===== config.mk =====
export PLATFORM = asap7
export DESIGN_NAME = multicycle_core
export DESIGN_NICKNAME = d
export VERILOG_FILES = /design/src/rtl/multicycle_core.sv
export SDC_FILE = /design/constraint.sdc
export NUM_CORES = 1
export LEC_CHECK = 0
export ABC_AREA = 1
export BUFFER_PORTS_ARGS = -buffer_cell BUFx2_ASAP7_75t_R
export CORE_MARGIN = 2
export CORE_UTILIZATION = 60
export CORNER = WC
export CTS_CLUSTER_DIAMETER = 30
export DETAILED_ROUTE_END_ITERATION = 8
export PLACE_DENSITY_LB_ADDON = 0.12
export SLEW_MARGIN = 15
export SYNTH_ARGS = -nofsm -noshare
export SYNTH_HDL_FRONTEND = slang
export SYNTH_SLANG_ARGS = --single-unit

===== constraint.sdc =====
# times in ps, capacitances in fF
create_clock -name clk -period 1070 [get_ports clk]
set_input_delay 53.5 -clock clk [delete_from_list [all_inputs] [get_ports clk]]
set_output_delay 53.5 -clock clk [all_outputs]
set_load 2 [all_outputs]

===== src/rtl/multicycle_core.sv =====
// multicycle_core
//   Multi-cycle processor core for a 16-bit instruction subset. Each
//   instruction runs through a FETCH / DECODE / EXEC / MEM / WB state
//   machine. Instruction and data memories have separate req/ack ports, so
//   any memory latency is tolerated. Halt is sticky. Illegal encodings halt
//   the core and set the illegal flag.
//
// Parameters
//   WIDTH   datapath and register width (>= 16)
//   REGS    number of architectural registers (2..16)
//   ADDR_W  width of pc and of both memory addresses
//
// Ports
//   clk, reset         rising-edge clock, synchronous active-high reset
//   halt, illegal      sticky status flags
//   instret            retired-instruction count (wraps at 2^32)
//   imem_req/addr      fetch request, address = pc
//   imem_rdata/ack     instruction word, valid in the ack cycle
//   dmem_req/we/addr   data request, 1 = store, address = r[rs]
//   dmem_wdata         store data = r[rd]
//   dmem_rdata/ack     load data, valid in the ack cycle
module multicycle_core #(
    parameter int WIDTH  = 16,
    parameter int REGS   = 8,
    parameter int ADDR_W = 16
) (
    input  logic              clk,
    input  logic              reset,
    output logic              halt,
    output logic              illegal,
    output logic [31:0]       instret,
    output logic              imem_req,
    output logic [ADDR_W-1:0] imem_addr,
    input  logic [15:0]       imem_rdata,
    input  logic              imem_ack,
    output logic              dmem_req,
    output logic              dmem_we,
    output logic [ADDR_W-1:0] dmem_addr,
    output logic [WIDTH-1:0]  dmem_wdata,
    input  logic [WIDTH-1:0]  dmem_rdata,
    input  logic              dmem_ack
);

    localparam int RIDX_W = $clog2(REGS);

    localparam logic [3:0] OP_SYS   = 4'h0;  // sub 0 trap, sub 1 jr
    localparam logic [3:0] OP_NOT   = 4'h1;
    localparam logic [3:0] OP_NEG   = 4'h3;
    localparam logic [3:0] OP_MEM   = 4'h4;  // sub 0 load, sub 1 store
    localparam logic [3:0] OP_LOGIC = 4'h5;  // sub 0 and, 1 or, 2 xor
    localparam logic [3:0] OP_ARITH = 4'h7;  // sub 0 add, 1 sub
    localparam logic [3:0] OP_CI8   = 4'hB;
    localparam logic [3:0] OP_BRZ   = 4'hE;

    typedef enum logic [2:0] {
        S_FETCH,
        S_DECODE,
        S_EXEC,
        S_MEM,
        S_WB,
        S_HALT
    } state_t;

    state_t state_q, state_d;

    logic [ADDR_W-1:0] pc;
    logic [15:0]       ir;
    logic [WIDTH-1:0]  mdr;
    logic [WIDTH-1:0]  regs [REGS];

    // Instruction fields
    logic [3:0]        op, sub, rs_f, rd_f;
    logic [RIDX_W-1:0] rs_idx, rd_idx;
    logic [WIDTH-1:0]  rs_val, rd_val, imm_w;
    logic [ADDR_W-1:0] imm_a;

    assign op     = ir[15:12];
    assign sub    = ir[11:8];
    assign rs_f   = ir[7:4];
    assign rd_f   = ir[3:0];
    assign rs_idx = ir[4 +: RIDX_W];
    assign rd_idx = ir[0 +: RIDX_W];
    assign rs_val = regs[rs_idx];
    assign rd_val = regs[rd_idx];
    assign imm_w  = WIDTH'($signed(ir[11:4]));
    assign imm_a  = ADDR_W'($signed(ir[11:4]));

    // Decode: classify the instruction in ir and flag illegal encodings.
    // not/neg carry no sub-opcode, so their sub field is ignored.
    logic uses_rs, uses_rd, bad_op, is_trap, is_mem, is_store, dec_illegal;

    always_comb begin
        // NOTE: every signal assigned here gets a default first, so no path
        // through the case statements can leave a latch behind.
        uses_rs = 1'b0;
        uses_rd = 1'b0;
        bad_op  = 1'b0;
        is_trap = 1'b0;
        is_mem  = 1'b0;
        case (op)
            OP_SYS: begin
                if (sub == 4'h0)      is_trap = 1'b1;
                else if (sub == 4'h1) uses_rd = 1'b1;
                else                  bad_op  = 1'b1;
            end
            OP_NOT, OP_NEG: begin
                uses_rs = 1'b1;
                uses_rd = 1'b1;
            end
            OP_MEM: begin
                uses_rs = 1'b1;
                uses_rd = 1'b1;
                is_mem  = 1'b1;
                bad_op  = (sub > 4'h1);
            end
            OP_LOGIC: begin
                uses_rs = 1'b1;
                uses_rd = 1'b1;
                bad_op  = (sub > 4'h2);
            end
            OP_ARITH: begin
                uses_rs = 1'b1;
                uses_rd = 1'b1;
                bad_op  = (sub > 4'h1);
            end
            OP_CI8, OP_BRZ: uses_rd = 1'b1;
            default:        bad_op  = 1'b1;
        endcase
        dec_illegal = bad_op
                    || (uses_rs && int'(rs_f) >= REGS)
                    || (uses_rd && int'(rd_f) >= REGS);
    end

    assign is_store = (sub == 4'h1);

    // Execute: register result or control-flow target for the EXEC state.
    // brz adds to the pc that FETCH has already incremented.
    logic              alu_we;
    logic [WIDTH-1:0]  alu_res;
    logic              br_take;
    logic [ADDR_W-1:0] br_target;

    always_comb begin
        alu_we    = 1'b0;
        alu_res   = '0;
        br_take   = 1'b0;
        br_target = pc;
        case (op)
            OP_SYS: begin
                br_take   = 1'b1;
                br_target = ADDR_W'(rd_val);
            end
            OP_NOT: begin
                alu_we  = 1'b1;
                alu_res = ~rs_val;
            end
            OP_NEG: begin
                alu_we  = 1'b1;
                alu_res = -rs_val;
            end
            OP_LOGIC: begin
                alu_we = 1'b1;
                case (sub)
                    4'h0:    alu_res = rd_val & rs_val;
                    4'h1:    alu_res = rd_val | rs_val;
                    default: alu_res = rd_val ^ rs_val;
                endcase
            end
            OP_ARITH: begin
                alu_we  = 1'b1;
                alu_res = sub[0] ? (rd_val - rs_val) : (rd_val + rs_val);
            end
            OP_CI8: begin
                alu_we  = 1'b1;
                alu_res = imm_w;
            end
            OP_BRZ: begin
                br_take   = (rd_val == '0);
                br_target = pc + imm_a;
            end
            default: ;
        endcase
    end

    // Next state and request outputs; requests depend on the state register only.
    always_comb begin
        state_d  = state_q;
        imem_req = 1'b0;
        dmem_req = 1'b0;
        case (state_q)
            S_FETCH: begin
                imem_req = 1'b1;
                if (imem_ack) state_d = S_DECODE;
            end
            S_DECODE: begin
                if (dec_illegal || is_trap) state_d = S_HALT;
                else if (is_mem)            state_d = S_MEM;
                else                        state_d = S_EXEC;
            end
            S_EXEC: state_d = S_FETCH;
            S_MEM: begin
                dmem_req = 1'b1;
                if (dmem_ack) state_d = is_store ? S_FETCH : S_WB;
            end
            S_WB:    state_d = S_FETCH;
            S_HALT:  state_d = S_HALT;
            default: state_d = S_FETCH;
        endcase
    end

    always_ff @(posedge clk) begin
        if (reset) state_q <= S_FETCH;
        else       state_q <= state_d;
    end

    // Datapath registers
    always_ff @(posedge clk) begin
        // NOTE: sequential state uses non-blocking assignments so every
        // register here samples the values from before the clock edge.
        if (reset) begin
            pc      <= '0;
            ir      <= '0;
            mdr     <= '0;
            instret <= '0;
            halt    <= 1'b0;
            illegal <= 1'b0;
            // NOTE: the register file is architectural state that must read
            // zero after reset, so it lives in flops and is cleared here.
            for (int i = 0; i < REGS; i++) regs[i] <= '0;
        end else begin
            case (state_q)
                S_FETCH: begin
                    if (imem_ack) begin
                        ir <= imem_rdata;
                        pc <= pc + ADDR_W'(1);
                    end
                end
                S_DECODE: begin
                    if (dec_illegal) begin
                        halt    <= 1'b1;
                        illegal <= 1'b1;
                    end else if (is_trap) begin
                        halt <= 1'b1;
                    end
                end
                S_EXEC: begin
                    instret <= instret + 32'd1;
                    if (alu_we)  regs[rd_idx] <= alu_res;
                    if (br_take) pc <= br_target;
                end
                S_MEM: begin
                    if (dmem_ack) begin
                        if (is_store) instret <= instret + 32'd1;
                        else          mdr <= dmem_rdata;
                    end
                end
                S_WB: begin
                    regs[rd_idx] <= mdr;
                    instret      <= instret + 32'd1;
                end
                default: ;
            endcase
        end
    end

    // Data-port payload is driven only while a data access is in progress.
    logic in_mem;
    assign in_mem     = (state_q == S_MEM);
    assign imem_addr  = pc;
    assign dmem_we    = in_mem && is_store;
    assign dmem_addr  = in_mem ? ADDR_W'(rs_val) : '0;
    assign dmem_wdata = in_mem ? rd_val : '0;

endmodule


; ---- Yosys cells after proc, flatten, opt, wreduce, memory -nomap -nowiden
; Memories as Yosys holds them, arrays and structs flattened. A register that Yosys moved wholly into a read port is not among the register bits.
; Cells that the tools add are included.
[word_totals]
regBits = 85
latchBits = 0
ram_bits = 128
mem_bits_ro = 0
in_bits = 36
output_inout_bits = 85
word_cells = 120
memories = 1
[memory_table]
columns = name, words, word_bits, rd, rd_clocked_by_memory_dff, write_ports, line_no
row1 = regs, 8, 16, 2, 2, 8, 69  ; logic [WIDTH-1:0] regs [REGS];
[op_classes]
addsub = 6
multipliers = 0
n_div = 0
n_lt_le_gt_ge = 4
eq_ne = 18
shifts = 0
mux = 51
bitwise_logic = 6
n_reduce_logical = 27
[op_table]
columns = operator, count
row1 = $mux 16, 7
row2 = $pmux 16 s2, 3
row3 = $pmux 16 s5, 1
row4 = $mux 32, 2
row5 = $pmux 32 s2, 1
row6 = $add 16x16->16, 2
row7 = $add 32x1->32 const B, 1
row8 = $mux 3, 9
row9 = $mux 1, 24
row10 = $add 16x1->16 const B, 1
row11 = $and 16x16->16, 1
row12 = $logic_not 16->1, 1
row13 = $neg 16->16, 1
row14 = $not 16->16, 1
row15 = $or 16x16->16, 1
row16 = $reduce_or 16->1, 1
row17 = $sub 16x16->16, 1
row18 = $xor 16x16->16, 1
row19 = $eq 4x3->1 const B, 3
row20 = $pmux 3 s4, 1
row21 = $reduce_or 5->1, 2
row22 = $eq 4x1->1 const B, 2
row23 = $eq 4x4->1 const B, 2
row24 = $ge 4x4->1 const B, 2
row25 = 23 further kinds, 41

; ---- Logic depth before layout (Yosys ltp)
; Gate-level depths: netlist (run 1).
[depth]
ltp_word = 10
mapped_depth = 24
ltp_nobuf = 22

; ---- Worst setup path after synthesis (run 1)
; Ideal clock, no wire load.
[synth_timing]
path_type = reg-to-reg
from = register with a tool-made name
to = memory regs[0][15]
setup_ps = 29.9
t_arrival_ps = 772.1
t_required_ps = 1040.1
slack_ps = 268.0
stages_incl_launch_ff = 23
path_buffers = 2
period_less_slack_ps = 802.0
cell_sequence = DFFHQNx1 BUFx6f INVx4 BUFx12f NAND2x1 AOI21x1 NAND2x1 NAND2x2 XOR2x2 AO21x1 FAx1 INVx1 FAx1 NAND3x1 AOI21x1 AOI21x1 NOR2x1 NAND2x2 INVx1 OAI21x1 AOI21x1 OAI21x1 OAI21x1
[synth_lines]
columns = element, line_no
row1 = to (decl), 69

==> run metrics, run 1 <==
outcome=finished clean; Die Y=23.7 µm; clock share of power=0.155; Seq cells post-synth=~220; Synth Area per Inst=~0.12 µm²; 1st-pass router iterations=4; Synth Instances=1979; PwrDens=between 4000 and 5000 nW/µm²; worst path cell trace=BUFx2, AOI21x1, OAI21x1, NAND2x1, NAND2x2, NAND2x2, NOR2x2, NAND2x2, NOR2x1, AOI21x1, OAI21x1, AOI21x1, NOR2x2, NAND2x2, NOR2x2, INVx2, NOR2x1, OAI21x1, AOI21x1, OAI21x1, OAI21x1; unrepaired setup endpoints after global routing=no; max incr delay on CP=approximately 120 ps; VDD IR max=roughly 1.6 mV; GRT Residual Overflow=0; period utilisation layout=0.923; number of I/O pins=~120; Synth cell types=42; Netlist Area Pre-Place=234 µm²; RePlAce Congestion=0.614; Max transition margin=0.233; pin count of the biggest net entering global routing=53; FILL cells=2118; share of synthesized flip-flops with an asynchronous set or reset=0; DRC violations left=0; slowest stage cell, crit path=DFFHQNx2; count leader, synth=AO21x1; Post-synth top cells=AO21x1 (264), DFFHQNx1 (219), INVx1 (183); final WL=just over 6000 µm; Pint=0.543 mW; H-tree levels=1; Nets=2160; Setup violations, final=0; DIE WIDTH=around 24 µm; CTS Buf Count=29; CTS max path bufs=3; area leader, netlist=DFFHQNx1; critical path arrival=1121 ps; HPWL after DPL=4320 µm; ranking of synthesized cells by area=DFFHQNx1 (27%), AO21x1 (9.9%), OAI21x1 (7.2%); WS Path Type=flop to flop; yosys warns=1; switching power share of the total=0.465; Initial Utilization=0.612; final hold vios=0; clock root buffer=BUFx4; routed via count=around 19000; vias in the first global route=roughly 17000; CTS Hold Buffers Added=99; class of the worst hold path=primary input to flop; TritonCTS clock tree=done; Worst Path Max Fanout=22; fmax=1010 MHz; fin util=0.658; Seq/Total Area, Yosys=0.273; Final Max Tran Viols=0; FP Rows=72; delay-heaviest family, CP=simple AND/OR/NAND/NOR gates; part of the power in combinational logic=0.611; skew final=about 15 ps; Post-CTS Setup Inserts=0; DR WL/cell=between 2 and 3 µm; GR Util All Layers=0.125; ys flop type=DFFHQNx1; DR iter-0 viols=353; Sequential Power Share=0.234; P_leak=between 3000 and 4000 nW; clk slew on worst S/H paths=24 ps; register area=about 64 µm²; hold_sp=reset; Clk Latency, worst-skew pair=between 150 and 200 ps; PortBufs=120; first-pass GRT wire length=between 9000 and 10000 µm; Yosys top cell area share=0.273; TritonCTS Sinks=approximately 220; antenna-violating nets left=0; Setup TNS=0 ps; Antenna Cells=0; Startpoint Class=flop; Syn Nets=just over 2000; WP buf/inv=2; share of layout cells above drive strength 1=0.313; Vias/cell=about 8.2; area of the core=approximately 380 µm²; actual slew at the worst max-slew pin=~250 ps; area of the multi-input gates=around 150 µm²; switching power total=~0.47 mW; Max-Cap Viols=0; Area Overhead vs Synth=7.40%; CP required=1204 ps; die area=approximately 560 µm²; CTS-repair resized insts=0; Crit. End Element=flop; Final min period=between 900 and 1000 ps; Worst path most repeated cell=OAI21x1
-- layer usage --
layer,wire length (µm),GRT usage,vias to the layer above
M7,0,0,-
M2,2050,0.280,10104
M1,-,-,6999
M3,3060,0.271,1397
M4,723,0.0243,200
M5,209,0.0277,2
M6,1,0,0
-- worst paths after layout --
path | to | slack [ps] | cells after the start
max | regs[2][14] | 83 | 21
min | instret[2] | 8 | 4
max reg2reg | regs[2][14] | 83 | 21
min reg2reg | regs[3][1] | 83 | 1
-- power groups by stage --
stage / Sequential (mW) / Combinational [mW] / Clock (mW)
floorplan: 0.236 / 0.556 / 0
global placement: 0.245 / 0.604 / 0
detailed placement: 0.245 / 0.609 / 0
CTS: 0.238 / 0.617 / 0.159
global route: 0.240 / 0.647 / 0.166
finish: 0.239 / 0.624 / 0.158
-- per-stage QoR --
stage	hold slack (ps)	worst slack, ps	power (mW)	cells	area [µm²]
2_1_floorplan	70.6	268	0.792	1979	234
3_3_place_gp	82.2	127	0.849	2131	237
3_5_place_dp	82.5	113	0.854	2131	237
4_1_cts	0.337	94.1	1.01	2279	251
5_1_grt	1.40	43.8	1.05	2281	251
6_report	7.59	82.6	1.02	2281	251
-- cells by family after synthesis --
| kind of cell | synth area share |
|---|---|
| xor+xnor | 0.0247 |
| buf+inv | 0.0917 |
| compound gates | 0.358 |
| flops | 0.273 |
| simple gates | 0.241 |
| fa+ha+maj | 0.0111 |
-- cell usage in the layout (no fill, tap or decap), types with 11 or more instances in the layout --
cell type | synthesis | final
BUFx2 | 130 | 265
AO21x1 | 264 | 264
DFFHQNx1 | 219 | 214
INVx1 | 183 | 178
OAI21x1 | 144 | 144
NAND2x1 | 143 | 143
NOR2x1 | 131 | 131
AOI21x1 | 131 | 131
OA21x2 | 90 | 90
AND3x1 | 72 | 72
AND2x2 | 72 | 72
OAI22x1 | 67 | 67
OR2x2 | 61 | 61
OR3x1 | 38 | 38
OA211x2 | 32 | 32
BUFx8 | 0 | 26
XOR2x2 | 25 | 25
NAND2x2 | 24 | 24
NAND3x1 | 15 | 15
NOR2x2 | 14 | 14
MAJx2 | 12 | 12
AO32x1 | 11 | 11
AND4x1 | 11 | 11
-- tightest hold or removal path: cells and delay by family --
family          cells  cell delay [ps]
compound gates      1               38
simple gates        1               13
buf+inv             2               76
-- layout make-up --
| cell class | count | share of cell area |
|---|---|---|
| Inverter | 192 | 0.0348 |
| Timing Repair Buffer | 259 | 0.0758 |
| Multi-Input combinational cell | 1418 | 0.592 |
| Sequential cell | 219 | 0.254 |
| Clock inverter | 2 | 0.000580 |
| Clock buffer | 47 | 0.0261 |
| Tap cell | 144 | 0.0167 |
-- registers in the layout, indices dropped and copies added, names as in the netlist, named ones only --
| register | flops |
|---|---|
| regs | 128 |
| halt | 1 |
| illegal | 1 |
| ir | 16 |
| instret | 32 |
| mdr | 16 |
| imem_addr | 16 |
| state_q | 3 |
No activity file was read; power rests on OpenSTA's default activity.
==> run 2, diff against run 1 <==
- PLACE_DENSITY: default -> 0.81
- PLACE_DENSITY_LB_ADDON: 0.12 -> default
==> run metrics, run 2 (synthesis gave the netlist of run 1 again) <==
TritonCTS clock tree=done (unchanged); delay-heaviest family, CP=simple AND/OR/NAND/NOR gates (unchanged); unrepaired setup endpoints after global routing=no (unchanged); skew final=17.9 ps (was 15.0 ps); CTS Hold Buffers Added=94 (was 99); FP Rows=72 (unchanged); RePlAce Congestion=0.607 (was 0.614); PortBufs=120 (unchanged); Die Y=23.7 µm (unchanged); pin count of the biggest net entering global routing=65 (was 53); clock root buffer=BUFx4 (unchanged); class of the worst hold path=primary input to flop (unchanged); worst path cell trace=BUFx5, NOR2x1, OAI21x1, AOI21x1, NOR2x1, NAND2x2, NOR2x2, NAND3x2, NOR2x2, INVx2, NAND3x1, AOI21x1, NOR2x2, NAND2x2, NOR2x2, INVx2, NOR2x1, OAI21x1, AOI21x1, OAI21x1, OAI21x1 (was BUFx2, AOI21x1, OAI21x1, NAND2x1, NAND2x2, NAND2x2, NOR2x2, NAND2x2, NOR2x1, AOI21x1, OAI21x1, AOI21x1, NOR2x2, NAND2x2, NOR2x2, INVx2, NOR2x1, OAI21x1, AOI21x1, OAI21x1, OAI21x1); commonest non-fill, non-tap cell in the layout=AO21x1 (was BUFx2); Max transition margin=0.155 (was 0.233); WP buf/inv=3 (was 2); CTS-repair resized insts=0 (unchanged); critical path arrival=1140 ps (was 1121 ps); WS Path Type=flop to flop (unchanged); R2R depth=21 (unchanged); HPWL after DPL=4240 µm (was 4320 µm); layer with the highest usage=M2 (unchanged); Power Total=1.03 mW (was 1.02 mW); GRT Residual Overflow=0 (unchanged); fmax=999 MHz (was 1010 MHz); antenna-violating nets left=0 (unchanged); number of cells on the worst hold path=5 (was 4); Hold Crit Endpoint=state_q[1] (was instret[2]); routed via count=18812 (was 18702); actual slew at the worst max-slew pin=270 ps (was 245 ps); Top reg by flops=regs (unchanged); P_leak=3240 nW (about the same); GRT M3 Usage=0.267 (was 0.271); area of the core=382 µm² (unchanged); period utilisation layout=0.935 (was 0.923); PwrDens=4090 nW/µm² (was 4060 nW/µm²); Vias/cell=8.25 (was 8.20); max FFs per register=128 (unchanged); die area=564 µm² (unchanged); Initial Utilization=0.612 (unchanged); DR WL M4=840 µm (was 723 µm); Worst Path Max Fanout=51 (was 22); DRC violations left=0 (unchanged); 1st-pass router iterations=5 (was 4); Max-Cap Viols=0 (unchanged); Startpoint Class=flop (unchanged); FILL cells=1957 (was 2118); max incr delay on CP=135 ps (was 117 ps); slowest stage cell, crit path=DFFHQNx3 (was DFFHQNx2); Setup TNS=0 ps (unchanged); share of layout cells above drive strength 1=0.313 (about the same); final WL=6010 µm (was 6050 µm); H-tree levels=1 (unchanged); GR Util All Layers=0.124 (was 0.125); wl on M2=1950 µm (was 2050 µm); DIE WIDTH=23.7 µm (unchanged); hold_sp=dmem_ack (was reset); M2 GRT Util=0.280 (about the same); Setup violations, final=0 (unchanged); CP required=1209 ps (was 1204 ps); Antenna Cells=0 (unchanged); Final min period=1001 ps (was 987 ps); first-pass GRT wire length=9080 µm (unchanged); Area Overhead vs Synth=7.62% (was 7.40%); M3 Wirelength=3040 µm (was 3060 µm); outcome=finished clean (unchanged); final hold vios=0 (unchanged); CTS Buf Count=28 (was 29); number of I/O pins=121 (unchanged); most frequent cells in the layout=AO21x1 (264), BUFx2 (261), DFFHQNx1 (214) (was BUFx2 (265), AO21x1 (264), DFFHQNx1 (214)); M4 usage=0.0281 (was 0.0243); Crit. End Element=flop (unchanged); Clk Latency, worst-skew pair=158 ps (was 155 ps); largest registers=regs (128), instret (32) (unchanged); Nets=2155 (was 2160); Final Max Tran Viols=0 (unchanged); DR iter-0 viols=472 (was 353); CTS max path bufs=3 (unchanged); r2r endpoint=regs[5][14] (was regs[2][14]); vias in the first global route=16771 (was 16693); DR WL/cell=2.63 µm (was 2.65 µm); TritonCTS Sinks=219 (unchanged); clk slew on worst S/H paths=26 ps (was 24 ps); VDD IR max=1.82 mV (was 1.57 mV); worst reg2reg setup slack=69 ps (was 83 ps); Post-CTS Setup Inserts=0 (unchanged)
==> run 2: worst max path at each step <==
stage                     startpoint           to  slack (ps)  cells past startpoint
after floorplan                 flop  regs[0][15]         268                     22
after global placement          flop  regs[7][14]         124                     21
after detailed placement        flop  regs[4][14]         106                     21
after CTS                       flop  regs[4][14]          91                     21
after global routing            flop  regs[4][14]          47                     21
final                           flop  regs[5][14]          69                     21
==> run 2: metal layers <==
layer / vias to the layer above / share of wire
M3: 1554 / 0.51
M5: 0 / 0.029
M6: 0 / 0
M7: - / 0
M2: 10091 / 0.33
M1: 6993 / -
M4: 174 / 0.14
==> run 2: tightest hold or removal path, cell delays in order <==
cell and delay [ps]:
BUFx2 21, BUFx2 27, BUFx2 25, OR4x1 37, AOI21x1 21
==> run 2: power by group <==
group / leakage [nW] / switching (mW) / internal [mW]
clock: 131 / 0.0726 / 0.0951
sequential: 563 / 0.0199 / 0.217
combinational: 2550 / 0.385 / 0.238
==> run 2: layout make-up <==
cell class,instances,area [µm²],share of cell area
flip-flops and latches,219,63.9,0.254
clock buffers,48,6.93,0.0275
multi-input cells,1418,149,0.590
repair buffers,255,18.8,0.0745
clock inverters,4,0.569,0.00226
well taps,144,4.20,0.0167
inverters,192,8.75,0.0347
==> run 2: through the flow <==
stage | hold WS, ps | instance area [µm²] | utilization | cells | setup WS [ps]
final | 11.1 | 252 | 0.659 | 2280 | 69.0
after global routing | 2.21 | 252 | 0.659 | 2280 | 46.6
after CTS | 0.253 | 251 | 0.658 | 2274 | 90.9
after detailed placement | 83.1 | 237 | 0.620 | 2128 | 106
after global placement | 82.4 | 237 | 0.620 | 2128 | 124
after floorplan | 70.6 | 234 | - | 1979 | 268
==> run 3, diff against run 2 <==
- CORE_UTILIZATION: 60 -> 50
- PLACE_DENSITY: 0.81 -> 0.7
==> run metrics, run 3 (synthesis gave the netlist of run 1 again) <==
GR Util All Layers=0.108 (was 0.124); DR WL M4=676 µm (was 840 µm); Setup TNS=0 ps (unchanged); area of the core=460 µm² (was 382 µm²); switching power share of the total=0.467 (was 0.464); Startpoint Class=flop (unchanged); r2r endpoint=regs[2][14] (was regs[5][14]); Final min period=996 ps (was 1001 ps); Top reg by flops=regs (unchanged); most frequent cells in the layout=AO21x1 (264), DFFHQNx1 (214), BUFx2 (202) (was AO21x1 (264), BUFx2 (261), DFFHQNx1 (214)); register area=63.9 µm² (unchanged); part of the power in combinational logic=0.610 (was 0.607); CTS Buf Count=15 (was 28); Crit. End Element=flop (unchanged); Fin Hold WS=4.05 ps (was 11.1 ps); TritonCTS Sinks=219 (unchanged); Final WS setup=73.6 ps (was 69.0 ps); P_leak=3180 nW (was 3240 nW); PwrDens=4100 nW/µm² (was 4090 nW/µm²); Max transition margin=0.189 (was 0.155); H-tree levels=1 (unchanged); vias in the first global route=16323 (was 16771); class of the worst hold path=primary input to flop (unchanged); final hold vios=0 (unchanged); share of layout cells above drive strength 1=0.289 (was 0.313); outcome=finished clean (unchanged); FILL cells=2441 (was 1957); max FFs per register=128 (unchanged); Antenna Cells=0 (unchanged); critical path arrival=1107 ps (was 1140 ps); RePlAce Congestion=0.601 (was 0.607); Setup violations, final=0 (unchanged); GRT Residual Overflow=0 (unchanged); Nets=2096 (was 2155); Worst path most repeated cell=OAI21x1; slowest stage cell, crit path=DFFHQNx3 (unchanged); CTS max path bufs=3 (unchanged); Worst Path Max Fanout=67 (was 51); final WL=6010 µm (about the same); crit path to=regs[2][14] (was regs[5][14]); period utilisation layout=0.931 (was 0.935); PortBufs=120 (unchanged); DRC violations left=0 (unchanged); DR iter-0 viols=480 (was 472); fmax=1000 MHz (was 999 MHz); antenna-violating nets left=0 (unchanged); CP required=1180 ps (was 1209 ps); commonest non-fill, non-tap cell in the layout=AO21x1 (unchanged); HPWL after DPL=4380 µm (was 4240 µm); clock root buffer=BUFx8 (was BUFx4); switching power total=0.475 mW (was 0.478 mW); Power Total=1.02 mW (was 1.03 mW); Pint=0.539 mW (was 0.550 mW); worst reg2reg setup slack=74 ps (was 69 ps); CTS-repair resized insts=0 (unchanged); R2R depth=21 (unchanged); Clk Latency, worst-skew pair=125 ps (was 158 ps); Vias/cell=8.29 (was 8.25); first-pass GRT wire length=9070 µm (was 9080 µm); Die Y=25.6 µm (was 23.7 µm); Max-Cap Viols=0 (unchanged); DR WL/cell=2.70 µm (was 2.63 µm); Area Overhead vs Synth=5.91% (was 7.62%); largest registers=regs (128), instret (32) (unchanged); max incr delay on CP=119 ps (was 135 ps); actual slew at the worst max-slew pin=260 ps (was 270 ps); Post-CTS Setup Inserts=0 (unchanged); skew final=12.9 ps (was 17.9 ps); unrepaired setup endpoints after global routing=no (unchanged); Finished Cell Area=248 µm² (was 252 µm²); clk slew on worst S/H paths=23 ps (was 26 ps); die area=657 µm² (was 564 µm²); number of I/O pins=121 (unchanged); VDD IR max=2.22 mV (was 1.82 mV); WS Path Type=flop to flop (unchanged); DIE WIDTH=25.6 µm (was 23.7 µm); placed cells=2147 (was 2128); fin util=0.539 (was 0.659); clock share of power=0.157 (was 0.163); M3 Wirelength=3010 µm (was 3040 µm); routed via count=18418 (was 18812); Final Max Tran Viols=0 (unchanged); area of the multi-input gates=149 µm² (unchanged); Initial Utilization=0.509 (was 0.612); placed instance area=238 µm² (was 237 µm²); FP Rows=79 (was 72); Post-Layout Cell Count=2222 (was 2280); pre-CTS WS=93.1 ps (was 106 ps); 1st-pass router iterations=4 (was 5); wl on M2=2150 µm (was 1950 µm); worst path cell trace=BUFx5, AOI21x1, OAI21x1, NAND2x1, NAND2x2, NAND2x2, NOR2x2, NAND2x2, NOR2x1, AOI21x1, OAI21x1, AOI21x1, NOR2x2, NAND2x2, NOR2x2, INVx2, NOR2x1, OAI21x1, AOI21x1, OAI21x1, OAI21x1 (was BUFx5, NOR2x1, OAI21x1, AOI21x1, NOR2x1, NAND2x2, NOR2x2, NAND3x2, NOR2x2, INVx2, NAND3x1, AOI21x1, NOR2x2, NAND2x2, NOR2x2, INVx2, NOR2x1, OAI21x1, AOI21x1, OAI21x1, OAI21x1); TritonCTS clock tree=done (unchanged); Sequential Power Share=0.233 (was 0.231); pin count of the biggest net entering global routing=68 (was 65)
run 3: how the worst min path moves through the flow:
stage / startpoint / end / slack [ps] / cells after the start
after detailed placement: regs[3][6] / regs[3][6] / 83 / 1
after CTS: reset / imem_addr[5] / 2 / 2
final: reset / imem_addr[5] / 4 / 2
after global placement: regs[3][7] / regs[3][7] / 82 / 1
after floorplan: imem_rdata[10] / ir[10] / 71 / 1
after global routing: dmem_rdata[7] / mdr[7] / 0.9 / 3
run 3: routing by layer:
layer | share of wire | vias up | track usage
M3 | 0.50 | 1295 | 0.228
M4 | 0.11 | 160 | 0.0200
M1 | - | 6862 | -
M7 | 0 | - | 0
M2 | 0.36 | 10101 | 0.252
M6 | 0 | 0 | 0
M5 | 0.030 | 0 | 0.0197
run 3: cell type report:
type | instances | share of cell area
multi-input cells | 1418 | 0.600
inverters | 192 | 0.0353
clock buffers | 20 | 0.0220
flip-flops and latches | 219 | 0.258
repair buffers | 209 | 0.0630
well taps | 158 | 0.0186
clock inverters | 6 | 0.00318
run 3: power groups by stage:
stage          combinational [mW]  sequential, mW  clock [mW]
2_1_floorplan               0.556           0.236           0
3_3_place_gp                0.607           0.243           0
3_5_place_dp                0.612           0.244           0
4_1_cts                     0.616           0.237       0.160
5_1_grt                     0.646           0.238       0.166
6_report                    0.620           0.237       0.159
run 3: timing repair:
item,CTS,global route
endpoints found under the setup margin,0,0
hold buffers,47,0
endpoints found under the hold margin,40,0
run 3: critical path, delay by kind of cell (launching register included):
family                 cells  cell delay, ps
AO/OA/AOI/OAI              9             323
AND/OR/NAND/NOR           10             393
buffers and inverters      2             113
flip-flops                 1             119
